===== src/rtl/rv32i_loader_pkg.sv =====
`default_nettype none
// ============================================================================
// rv32i_loader_pkg : shared types and constants for the instruction loader
// Revision: 1.0
// ============================================================================
package rv32i_loader_pkg;

    typedef enum logic [2:0] {
        ST_IDLE = 3'd0,
        ST_HDR  = 3'd1,
        ST_DATA = 3'd2,
        ST_CSUM = 3'd3,
        ST_DONE = 3'd4,
        ST_ERR  = 3'd5
    } loader_state_t;

    localparam int         HDR_BYTES  = 4;
    localparam int         CSUM_BYTES = 4;
    localparam logic [3:0] WR_BE_ALL  = 4'hF;

endpackage
`default_nettype wire


===== src/rtl/rv32i_byte_assembler.sv =====
`default_nettype none
// ============================================================================
// rv32i_byte_assembler : packs a byte stream into little-endian 32-bit words
// Revision: 1.0
// ============================================================================
module rv32i_byte_assembler
    import rv32i_loader_pkg::*;
(
    input  logic        clk,
    input  logic        reset,
    input  logic        clear,
    input  logic        in_valid,
    input  logic [7:0]  in_data,
    output logic        word_valid,
    output logic [31:0] word
);

    localparam logic [1:0] LAST_LANE = 2'(HDR_BYTES - 1);

    logic [1:0]  lane_q, lane_d;
    // The fourth byte goes straight to the output, so only three are held.
    logic [23:0] shreg_q, shreg_d;

    always_comb begin
        lane_d  = lane_q;
        shreg_d = shreg_q;
        if (clear) begin
            lane_d = 2'd0;
        end else if (in_valid) begin
            lane_d  = lane_q + 2'd1;
            shreg_d = {in_data, shreg_q[23:8]};
        end
    end

    always_ff @(posedge clk or posedge reset) begin
        if (reset) begin
            lane_q  <= 2'd0;
            shreg_q <= 24'd0;
        end else begin
            lane_q  <= lane_d;
            shreg_q <= shreg_d;
        end
    end

    assign word_valid = in_valid && !clear && (lane_q == LAST_LANE);
    assign word       = {in_data, shreg_q};

endmodule
`default_nettype wire


===== src/rtl/rv32i_prog_loader.sv =====
`default_nettype none
// ============================================================================
// rv32i_prog_loader : framed byte-stream loader driving the instruction RAM
// write port while holding the core in reset. Revision: 1.0
// ============================================================================
module rv32i_prog_loader
    import rv32i_loader_pkg::*;
#(
    parameter int          WORDS      = 1024,
    parameter logic [29:0] BASE_WADDR = 30'h0
) (
    input  logic        clk,
    input  logic        reset,
    input  logic        start,
    input  logic        s_valid,
    input  logic [7:0]  s_data,
    output logic        s_ready,
    output logic        wr_en,
    output logic [31:2] wr_addr,
    output logic [31:0] wr_data,
    output logic [3:0]  wr_be,
    output logic        core_reset,
    output logic        busy,
    output logic        done,
    output logic        error
);

    localparam logic [31:0] MAX_WORDS = 32'(WORDS);

    loader_state_t state_q, state_d;
    logic [31:0]   n_q, n_d;
    logic [31:0]   wcnt_q, wcnt_d;
    logic [31:0]   acc_q, acc_d;
    logic          wr_en_q, wr_en_d;
    logic [29:0]   wr_addr_q, wr_addr_d;
    logic [31:0]   wr_data_q, wr_data_d;
    logic [3:0]    wr_be_q, wr_be_d;
    logic          core_reset_q, core_reset_d;
    logic          done_q, done_d;
    logic          error_q, error_d;

    logic          start_accept;
    logic          byte_fire;
    logic          word_valid;
    logic [31:0]   word;

    assign busy      = (state_q == ST_HDR) || (state_q == ST_DATA) || (state_q == ST_CSUM);
    assign s_ready   = busy;
    assign byte_fire = s_valid && busy;

    rv32i_byte_assembler u_asm (
        .clk        (clk),
        .reset      (reset),
        .clear      (start_accept),
        .in_valid   (byte_fire),
        .in_data    (s_data),
        .word_valid (word_valid),
        .word       (word)
    );

    always_comb begin
        state_d      = state_q;
        n_d          = n_q;
        wcnt_d       = wcnt_q;
        acc_d        = acc_q;
        wr_en_d      = 1'b0;
        wr_be_d      = 4'h0;
        wr_addr_d    = wr_addr_q;
        wr_data_d    = wr_data_q;
        core_reset_d = core_reset_q;
        done_d       = done_q;
        error_d      = error_q;
        start_accept = 1'b0;
        case (state_q)
            ST_IDLE, ST_DONE, ST_ERR: begin
                if (start) begin
                    start_accept = 1'b1;
                    state_d      = ST_HDR;
                    done_d       = 1'b0;
                    error_d      = 1'b0;
                    acc_d        = 32'd0;
                    wcnt_d       = 32'd0;
                    core_reset_d = 1'b1;
                end
            end
            ST_HDR: begin
                if (word_valid) begin
                    n_d = word;
                    if (word > MAX_WORDS) begin
                        state_d = ST_ERR;
                        error_d = 1'b1;
                    end else if (word == 32'd0) begin
                        state_d = ST_CSUM;
                    end else begin
                        state_d = ST_DATA;
                    end
                end
            end
            ST_DATA: begin
                if (word_valid) begin
                    wr_en_d   = 1'b1;
                    wr_be_d   = WR_BE_ALL;
                    wr_addr_d = BASE_WADDR + wcnt_q[29:0];
                    wr_data_d = word;
                    acc_d     = acc_q + word;
                    wcnt_d    = wcnt_q + 32'd1;
                    if (wcnt_q + 32'd1 == n_q) begin
                        state_d = ST_CSUM;
                    end
                end
            end
            ST_CSUM: begin
                // A start arriving with the last checksum byte is dropped here.
                if (word_valid) begin
                    if (word == acc_q) begin
                        state_d      = ST_DONE;
                        done_d       = 1'b1;
                        core_reset_d = 1'b0;
                    end else begin
                        state_d = ST_ERR;
                        error_d = 1'b1;
                    end
                end
            end
            default: state_d = ST_IDLE;
        endcase
    end

    always_ff @(posedge clk or posedge reset) begin
        if (reset) begin
            state_q      <= ST_IDLE;
            n_q          <= 32'd0;
            wcnt_q       <= 32'd0;
            acc_q        <= 32'd0;
            wr_en_q      <= 1'b0;
            wr_addr_q    <= 30'd0;
            wr_data_q    <= 32'd0;
            wr_be_q      <= 4'h0;
            core_reset_q <= 1'b0;
            done_q       <= 1'b0;
            error_q      <= 1'b0;
        end else begin
            state_q      <= state_d;
            n_q          <= n_d;
            wcnt_q       <= wcnt_d;
            acc_q        <= acc_d;
            wr_en_q      <= wr_en_d;
            wr_addr_q    <= wr_addr_d;
            wr_data_q    <= wr_data_d;
            wr_be_q      <= wr_be_d;
            core_reset_q <= core_reset_d;
            done_q       <= done_d;
            error_q      <= error_d;
        end
    end

    assign wr_en      = wr_en_q;
    assign wr_addr    = wr_addr_q;
    assign wr_data    = wr_data_q;
    assign wr_be      = wr_be_q;
    assign core_reset = core_reset_q;
    assign done       = done_q;
    assign error      = error_q;

endmodule
`default_nettype wire


===== config.mk =====
export PLATFORM = asap7
export DESIGN_NAME = rv32i_prog_loader
export DESIGN_NICKNAME = d
export VERILOG_FILES = /design/src/rtl/rv32i_loader_pkg.sv /design/src/rtl/rv32i_byte_assembler.sv /design/src/rtl/rv32i_prog_loader.sv
export SDC_FILE = /design/constraint.sdc
export NUM_CORES = 1
export LEC_CHECK = 0
export BUFFER_PORTS_ARGS = -buffer_cell BUFx2_ASAP7_75t_R
export CAP_MARGIN = 20
export CORE_UTILIZATION = 30
export CORNER = BC
export DETAILED_ROUTE_END_ITERATION = 10
export HOLD_SLACK_MARGIN = 5.0
export PLACE_DENSITY_LB_ADDON = 0.25
export SLEW_MARGIN = 20
export SYNTH_ARGS = -nofsm -noshare
export SYNTH_HDL_FRONTEND = slang
export SYNTH_SLANG_ARGS = --single-unit

===== constraint.sdc =====
# times in ps, capacitances in fF
create_clock -name clk -period 515 [get_ports clk]
set_input_delay 77.25 -clock clk [delete_from_list [all_inputs] [get_ports clk]]
set_output_delay 77.25 -clock clk [all_outputs]
set_load 3 [all_outputs]

==> impl_results.md, run 1 <==
- Final hold vios: 0
- Clock slew at reported path FFs: 11 ps
- GRT overflow: 0
- Syn avg cell area: 0.145 um2
- Die height: 25.8 um
- Tmin final: 408 ps
- Number of DRC markers in iteration 0: 304
- Flop and latch count out of synthesis: 191
- CP Class: flip-flop to flip-flop
- Crit path capture type: flip-flop
- Fin crit share: 0.793
- Post-Route WL: 3.86 mm
- I/O Buffers: 83
- Vias per inst: 7.15
- Gp weighted congestion: 0.545
- Post-CTS setup buffer count: 0
- F_max: 2450 MHz
- Inst Count DP: 1550
- Status: finished clean
- Post-CTS Hold Buffers: 0
- TritonRoute pass-1 iters: 4
- RSZ-0062 raised after global routing: no
- Largest net degree at the start of global routing: 54
- Wl on M2: 1.58 mm
- Combinational Power Share: 0.421
- HP Class: input port to asynchronous set/reset pin
- Crit path launch type: flip-flop
- Clk_skew: 7.82 ps
- Clock Path Buffers: 2
- Fin nets: 1406
- Ant diodes: 0
- Share of cells above drive strength 1: 0.333
- Num CTS Buffers: 17
- Hpwl dp: 2.75 mm
- Global-route wire length before repair: 5.86 mm
- Sw power: 1.02 mW
- Die ar.: 668 um2
- Critical Path AT: 453 ps
- Switching part of the total: 0.374
- Max-cap violations: 0
- Clk Latency, worst-skew pair: 64 ps
- Root Buffer: BUFx8
- Most frequent cells in the layout: 191 x DFFASRHQNx1, 191 x TIEHIx1, 124 x INVx1, 117 x OA21x2, 117 x NAND2x1
- Clk network pwr share: 0.217
- I/O Pins: 84
- Worst-path fanout max: 14
- LEAKAGE: 106 nW
- Die X-Extent: 25.8 um
- Number of remaining DRC errors: 0
- Data required, critical path: 560 ps
- CTS tree: built
- Synth Warn #: 1
- Antenna-violating nets left: 0
- Final Max Tran Viols: 0
- M3 WL: 1.98 mm
- Routed len/inst: 2.44 um
- Final setup fails: 0
- TritonCTS Sinks: 191
- Setup_tns: 0 ps
- Pwr Density: 14200 nW/um2
- Max_slew headroom: 0.489
- Mapped Area: 171 um2
- DR WL M4: 228 um
- # resized after CTS: 0
- Worst VDD drop: 0.00352 V
- Finished Layout Cells: 1582
- Final Core Density: 0.338
- Cell Int Power: 1.70 mW
- Flop pwr share: 0.362
- Starting Density: 0.301
- Area growth, synth to finish: 12.2%
- Via total after detailed routing: 11304
- Post-synthesis sequential area ratio: 0.424
- Hold Worst Slack: 24.7 ps
- Cells after synthesis: 1179
- FP Rows: 88
- Vias in the first global route: 10109
- H-tree levels: 4
- Slew @ Worst Pin: 164 ps
- Total Routing Usage GR: 0.0709
- Yosys cell types: 44
- Core Area: 566 um2
-- per-layer routing --
metal	share of wire	up-vias	GRT usage
M7	0	-	0
M6	0	0	0
M5	0.020	0	0.0155
M4	0.059	83	0.0232
M3	0.51	427	0.148
M2	0.41	6626	0.158
M1	-	4168	-
-- cells by family after synthesis --
group | count (synthesis) | share of synthesized area
AOI/OAI and AO/OA | 317 | 0.206
xor gates and xnor gates | 111 | 0.104
adders and majority gates | 25 | 0.0197
DFF | 191 | 0.424
and+or+nand+nor | 317 | 0.171
other | 1 | 0.000256
buffers and inverters | 217 | 0.0737
-- power groups by stage --
| stage | Clock (mW) | Sequential (mW) | Combinational [mW] |
|---|---|---|---|
| 2_1_floorplan | 0 | 0.863 | 1.10 |
| 6_report | 0.589 | 0.985 | 1.15 |
| 5_1_grt | 0.618 | 1.00 | 1.20 |
| 4_1_cts | 0.600 | 0.987 | 1.15 |
| 3_5_place_dp | 0 | 0.998 | 1.15 |
| 3_3_place_gp | 0 | 0.998 | 1.15 |
-- worst paths after layout --
check | cells after the start | endpoint | startpoint | slack (ps)
worst max-delay path | 10 | state_q[0]$_DFFE_PP0P_ | wcnt_q[0]$_DFFE_PP0P_ | 107
worst min-delay path | 2 | wr_data[27]$_DFFE_PP0P_ | reset | 25
worst max register to register | 10 | state_q[0]$_DFFE_PP0P_ | wcnt_q[0]$_DFFE_PP0P_ | 107
worst min register to register | 1 | n_q[9]$_DFFE_PP0P_ | n_q[9]$_DFFE_PP0P_ | 41
max in group asynchronous | 3 | acc_q[8]$_DFFE_PP0P_ | reset | 348
min in group clk | 2 | n_q[31]$_DFFE_PP0P_ | s_data[7] | 36
-- final cells by class --
class / instances / area, um2
timing repair buffer: 96 / 7.36
multi-input combinational: 770 / 85.6
tap: 176 / 5.13
inverter: 126 / 5.57
tie: 191 / 8.35
fill: 2732 / 374
sequential: 191 / 72.4
clock inverter: 11 / 0.977
clock buffer: 21 / 5.96
-- state kept, by name, summed over array words and instances (netlist names) --
| register | cells |
|---|---|
| acc_q | 32 |
| core_reset | 1 |
| done | 1 |
| error | 1 |
| n_q | 32 |
| state_q | 3 |
| u_asm.lane_q | 2 |
| u_asm.shreg_q | 24 |
| wcnt_q | 32 |
| wr_addr | 30 |
| wr_be | 1 |
| wr_data | 32 |
-- per-stage QoR --
stage	total power [mW]	setup WS, ps	area, um2
floorplan	1.96	77.0	179
global placement	2.14	118	184
detailed placement	2.15	117	184
CTS	2.74	110	191
global route	2.82	102	191
finish	2.72	107	191
-- synthesized netlist by cell type, drive strengths merged --
master,instances,share of area
NOR2,16,0.0085
AO21,53,0.027
AOI211,4,0.0041
NAND2,118,0.061
BUF,91,0.041
OA22,3,0.0026
NAND3,1,0.00094
AO32,4,0.0027
AOI22,1,0.00085
TIEHI,1,0.00026
FA,1,0.0012
OR4,18,0.011
OA221,2,0.0027
MAJ,24,0.018
OAI21,46,0.031
OA211,10,0.0068
DFFASRHQN,191,0.42
OR3,19,0.010
AND2,31,0.016
AND3,52,0.027
OR5,10,0.0069
OA222,1,0.0010
INV,126,0.032
AND5,6,0.0041
OAI22,20,0.017
AOI21,41,0.028
AO22,13,0.010
AND4,17,0.010
OR2,27,0.014
OA21,117,0.070
AO221,2,0.0017
NOR3,2,0.0019
XOR2,42,0.039
XNOR2,69,0.065
-- critical path, cell delays in order (launching register included) --
cell and delay (ps):
DFFASRHQNx1 66, OR5x2 53, OR4x2 54, OR4x2 39, OR2x2 23, XNOR2x2 22, AND5x1 28, AND5x1 30
AND5x1 31, AND4x1 23, OA21x2 16
No activity file was read; power rests on OpenSTA's default activity.
==> run 2, diff against run 1 <==
==> constraint.sdc (replaced) <==
# times in ps, capacitances in fF
create_clock -name clk -period 410 [get_ports clk]
set_input_delay 61.5 -clock clk [delete_from_list [all_inputs] [get_ports clk]]
set_output_delay 61.5 -clock clk [all_outputs]
set_load 3 [all_outputs]
==> run 2 against run 1 <==
Sequential power up 23%. Critical path depth unchanged. Fmax increased by 8.7%. Hold slack worse by 12 ps. Die area unchanged. Via count increased by 1.2%. Worst setup slack worse by 72 ps. Power grew 27%. Utilization up 0.31 points. Non-clock buffer count increased by 17.
==> impl_results.md, run 2 (synthesized netlist as in run 1, its figures left out) <==
- Status: finished clean
- Number of remaining DRC errors: 0
- Antenna-violating nets left: 0
- Post-CTS setup buffer count: 0
- RSZ-0062 raised after global routing: no
- Ant diodes: 0
- Starting Density: 0.301
- Clock slew at reported path FFs: 11 ps
- Final hold vios: 0
- CTS tree: built
- TritonRoute pass-1 iters: 4
- Share of cells above drive strength 1: 0.341
- Max stage delay on crit path: 54 ps
- H-tree levels: 4
- Root Buffer: BUFx8
- Final setup fails: 0
- Finished Layout Cells: 1599
- Number of DRC markers in iteration 0: 259
- Fillcell total: 2726
- Max_slew headroom: 0.186
- CP max stage cell: OR4x2
- F_max: 2660 MHz
- Total Routing Usage GR: 0.0719
- Worst-path fanout max: 14
- I/O Pins: 84
- Fin nets: 1423
- Clock Path Buffers: 2
- Vias in the first global route: 10204
- I/O Buffers: 83
- Fin crit share: 0.915
- Die height: 25.8 um
- Max-cap violations: 0
- Vias per inst: 7.15
- Power Total: 3.44 mW
- Core Area: 566 um2
- Global-route wire length before repair: 5.93 mm
- CP bufs+invs: 0
- Final Core Density: 0.341
- Largest net degree at the start of global routing: 93
- Final worst setup slack: 34.7 ps
- Wl on M2: 1.65 mm
- Die ar.: 668 um2
- Cell Chain, Critical Path: OR5x2 -> OR4x2 -> OR4x2 -> OR2x2 -> XNOR2x2 -> AND5x1 -> AND5x1 -> AND5x1 -> AND4x1 -> OA21x2
- Critical Path AT: 426 ps
- TritonCTS Sinks: 191
- LEAKAGE: 108 nW
- Clk_skew: 12.4 ps
- CP Class: flip-flop to flip-flop
- Most common cell on crit path: AND5x1
- Crit-path leading delay family: simple AND/OR/NAND/NOR gates
- Inst Count DP: 1566
- Die X-Extent: 25.8 um
- Post-Route WL: 3.95 mm
- GRT overflow: 0
- Gp weighted congestion: 0.549
- Post-place setup slack: 38.1 ps
- Hold Worst Slack: 12.4 ps
- Hpwl dp: 2.79 mm
- Placement Cell Area: 186 um2
- Tmin final: 375 ps
- Crit path launch type: flip-flop
- Pwr Density: 17800 nW/um2
- Final Max Tran Viols: 0
- Finished Cell Area: 193 um2
- Data required, critical path: 461 ps
- Via total after detailed routing: 11437
- Clk Latency, worst-skew pair: 68 ps
- Slew @ Worst Pin: 261 ps
- Crit path capture type: flip-flop
- Num CTS Buffers: 17
- HP Class: input port to asynchronous set/reset pin
- Routed len/inst: 2.47 um
- Setup_tns: 0 ps
- Area growth, synth to finish: 13.2%
- DR WL M4: 240 um
- Worst VDD drop: 0.00470 V
- M3 WL: 1.96 mm
- FP Rows: 88
- Most frequent cells in the layout: 191 x DFFASRHQNx1, 191 x TIEHIx1, 124 x INVx1, 117 x OA21x2, 117 x NAND2x1
## run 2: layout make-up
cell class	count	area (um2)	area share
clock inverters	10	0.904	0.00468
inverters	126	5.58	0.0289
flip-flops and latches	191	72.4	0.375
tie cells	191	8.35	0.0432
multi-input cells	770	85.6	0.443
clock buffers	22	6.09	0.0315
repair buffers	113	9.07	0.0469
well taps	176	5.13	0.0266
## run 2: timing repair
| action | CTS | global route |
|---|---|---|
| hold buffers | 1 | 0 |
| hold endpoints to repair | 1 | 0 |
| setup endpoints to repair | 0 | 0 |
| gates resized for setup | 0 | 0 |
## run 2: final timing paths
| path | from | to | slack (ps) | cells past startpoint |
|---|---|---|---|---|
| hold reg to reg | done$_DFFE_PP0P_ | done$_DFFE_PP0P_ | 40 | 1 |
| max in group asynchronous | reset | acc_q[7]$_DFFE_PP0P_ | 270 | 4 |
| min in group clk | s_data[6] | n_q[30]$_DFFE_PP0P_ | 16 | 2 |
| hold / removal | reset | wr_data[27]$_DFFE_PP0P_ | 12 | 3 |
| setup reg to reg | wcnt_q[4]$_DFFE_PP0P_ | state_q[0]$_DFFE_PP0P_ | 35 | 10 |
| setup / recovery | wcnt_q[4]$_DFFE_PP0P_ | state_q[0]$_DFFE_PP0P_ | 35 | 10 |
## run 2: worst min-delay path, stage by stage
cell and delay, ps:
BUFx2 10, BUFx2 14, INVx4 13
## run 2: metal layers
metal / vias to the layer above / track usage / share of wire
M5: 0 / 0.0170 / 0.023
M7: - / 0 / 0
M4: 87 / 0.0202 / 0.061
M2: 6650 / 0.171 / 0.42
M1: 4202 / - / -
M6: 0 / 0 / 0
M3: 498 / 0.143 / 0.50
## run 2: power by group
part / leakage, nW / total, mW / switching (mW) / internal, mW
clock: 6.75 / 0.748 / 0.308 / 0.440
sequential: 22.0 / 1.21 / 0.268 / 0.941
combinational: 79.6 / 1.48 / 0.704 / 0.780
total: 108 / 3.44 / 1.28 / 2.16
==> run 3, diff against run 2 <==
--- a/config.mk
+++ b/config.mk
@@ -7,7 +7,7 @@
 export LEC_CHECK = 0
 export BUFFER_PORTS_ARGS = -buffer_cell BUFx2_ASAP7_75t_R
 export CAP_MARGIN = 20
-export CORE_UTILIZATION = 30
+export CORE_UTILIZATION = 35
 export CORNER = BC
 export DETAILED_ROUTE_END_ITERATION = 10
 export HOLD_SLACK_MARGIN = 5.0
==> constraint.sdc (replaced) <==
# times in ps, capacitances in fF
create_clock -name clk -period 410 [get_ports clk]
set_input_delay 82 -clock clk [delete_from_list [all_inputs] [get_ports clk]]
set_output_delay 82 -clock clk [all_outputs]
set_load 3 [all_outputs]
==> run 3 against run 2 <==
Sequential cell count unchanged. Count of clock-buffer cells in the layout increased by 2. Critical path depth unchanged. Global-route usage increased by 0.79 points.
==> impl_results.md, run 3 (synthesized netlist as in run 1, its figures left out) <==
- Gp weighted congestion: 0.567
- GRT overflow: 0
- Vias in the first global route: 10366
- Final setup fails: 0
- Crit path launch type: flip-flop
- I/O Buffers: 83
- Global-route wire length before repair: 5.81 mm
- Post-Route WL: 3.79 mm
- Multi-input logic area: 85.6 um2
- Crit path capture type: flip-flop
- Finished Cell Area: 194 um2
- Wl on M2: 1.57 mm
- Via total after detailed routing: 11415
- Clock Path Buffers: 2
- LEAKAGE: 109 nW
- Most frequent cells in the layout: 191 x DFFASRHQNx1, 191 x TIEHIx1, 124 x INVx1, 117 x OA21x2, 117 x NAND2x1
- Slew @ Worst Pin: 115 ps
- Clk_skew: 7.37 ps
- FF+latch area: 72.4 um2
- Area growth, synth to finish: 13.6%
- Critical Path AT: 425 ps
- Hpwl dp: 2.71 mm
- Num CTS Buffers: 17
- F_max: 2640 MHz
- Fillcell total: 2469
- DR WL M4: 248 um
- RSZ-0062 raised after global routing: no
- Ant diodes: 0
- Final hold vios: 0
- Vias per inst: 7.20
- Number of remaining DRC errors: 0
- Fin nets: 1424
- Fin crit share: 0.923
- Status: finished clean
- R2r startpoint: wcnt_q[4]$_DFFE_PP0P_
- Die height: 24.1 um
- Clk Latency, worst-skew pair: 63 ps
- Largest net degree at the start of global routing: 53
- Max-cap violations: 0
- Root Buffer: BUFx8
- Finished Layout Cells: 1586
- Pwr Density: 18000 nW/um2
- Power Total: 3.48 mW
- Worst VDD drop: 0.00845 V
- TritonRoute pass-1 iters: 4
- FP Rows: 81
- Tmin final: 378 ps
- Die X-Extent: 24.1 um
- Post-CTS setup buffer count: 0
- Total Routing Usage GR: 0.0798
- Starting Density: 0.354
- Die ar.: 580 um2
- Core Area: 482 um2
- Max_slew headroom: 0.640
- Worst-path fanout max: 14
- Final Max Tran Viols: 0
- CTS tree: built
- Inst Count DP: 1554
- M3 WL: 1.88 mm
- Crit Reg-Reg Endpoint: state_q[0]$_DFFE_PP0P_
- Worst-case reg-to-reg path depth: 10
- Clock slew at reported path FFs: 11 ps
- Routed len/inst: 2.39 um
- # resized after CTS: 0
- Antenna-violating nets left: 0
- Number of DRC markers in iteration 0: 265
- Setup_tns: 0 ps
- H-tree levels: 4
- HP Class: input port to asynchronous set/reset pin
- Post-CTS Hold Buffers: 0
- TritonCTS Sinks: 191
- I/O Pins: 84
- Placement Cell Area: 186 um2
- Data required, critical path: 457 ps
- CP Class: flip-flop to flip-flop
- Share of cells above drive strength 1: 0.341
- Reg2reg setup slack: 32 ps
[run 3: how the worst max path moves through the flow]
stage	from	end	slack, ps	cells after the start
4_1_cts	wcnt_q[4]$_DFFE_PP0P_	state_q[0]$_DFFE_PP0P_	30	10
3_5_place_dp	wcnt_q[3]$_DFFE_PP0P_	state_q[0]$_DFFE_PP0P_	38	10
6_report	wcnt_q[4]$_DFFE_PP0P_	state_q[0]$_DFFE_PP0P_	32	10
2_1_floorplan	wcnt_q[4]$_DFFE_PP0P_	state_q[0]$_DFFE_PP0P_	49	11
5_1_grt	wcnt_q[4]$_DFFE_PP0P_	state_q[0]$_DFFE_PP0P_	25	10
3_3_place_gp	wcnt_q[4]$_DFFE_PP0P_	state_q[0]$_DFFE_PP0P_	40	10
[run 3: area by class of cell]
| class | count | area share |
|---|---|---|
| well taps | 162 | 0.0244 |
| flip-flops and latches | 191 | 0.374 |
| inverters | 126 | 0.0288 |
| tie cells | 191 | 0.0431 |
| clock buffers | 24 | 0.0344 |
| multi-input cells | 770 | 0.442 |
| repair buffers | 114 | 0.0476 |
| clock inverters | 8 | 0.00609 |
[run 3: through the flow]
| step | setup slack [ps] | util | hold slack (ps) |
|---|---|---|---|
| 5_1_grt | 25.1 | 0.402 | 35.5 |
| 2_1_floorplan | 48.9 | - | 38.1 |
| 6_report | 31.8 | 0.402 | 35.9 |
| 4_1_cts | 30.4 | 0.402 | 35.7 |
| 3_3_place_gp | 40.4 | 0.386 | 39.6 |
| 3_5_place_dp | 38.1 | 0.386 | 40.2 |
[run 3: layer usage]
layer / global-route usage / up-vias
M1: - / 4204
M2: 0.191 / 6657
M3: 0.159 / 469
M4: 0.0222 / 83
M5: 0.0191 / 2
M6: 0 / 0
M7: 0 / -
[run 3: worst max-delay path: stages, from the launching register on]
cell and delay, ps:
DFFASRHQNx1 42, OR5x2 49, OR4x2 53, OR4x2 39
OR2x2 23, XNOR2x2 22, AND5x1 29, AND5x1 31
AND5x1 31, AND4x1 23, OA21x2 16
[run 3: where the power goes]
group / internal (mW) / switching [mW]
sequential: 0.940 / 0.253
combinational: 0.787 / 0.717
clock: 0.476 / 0.307
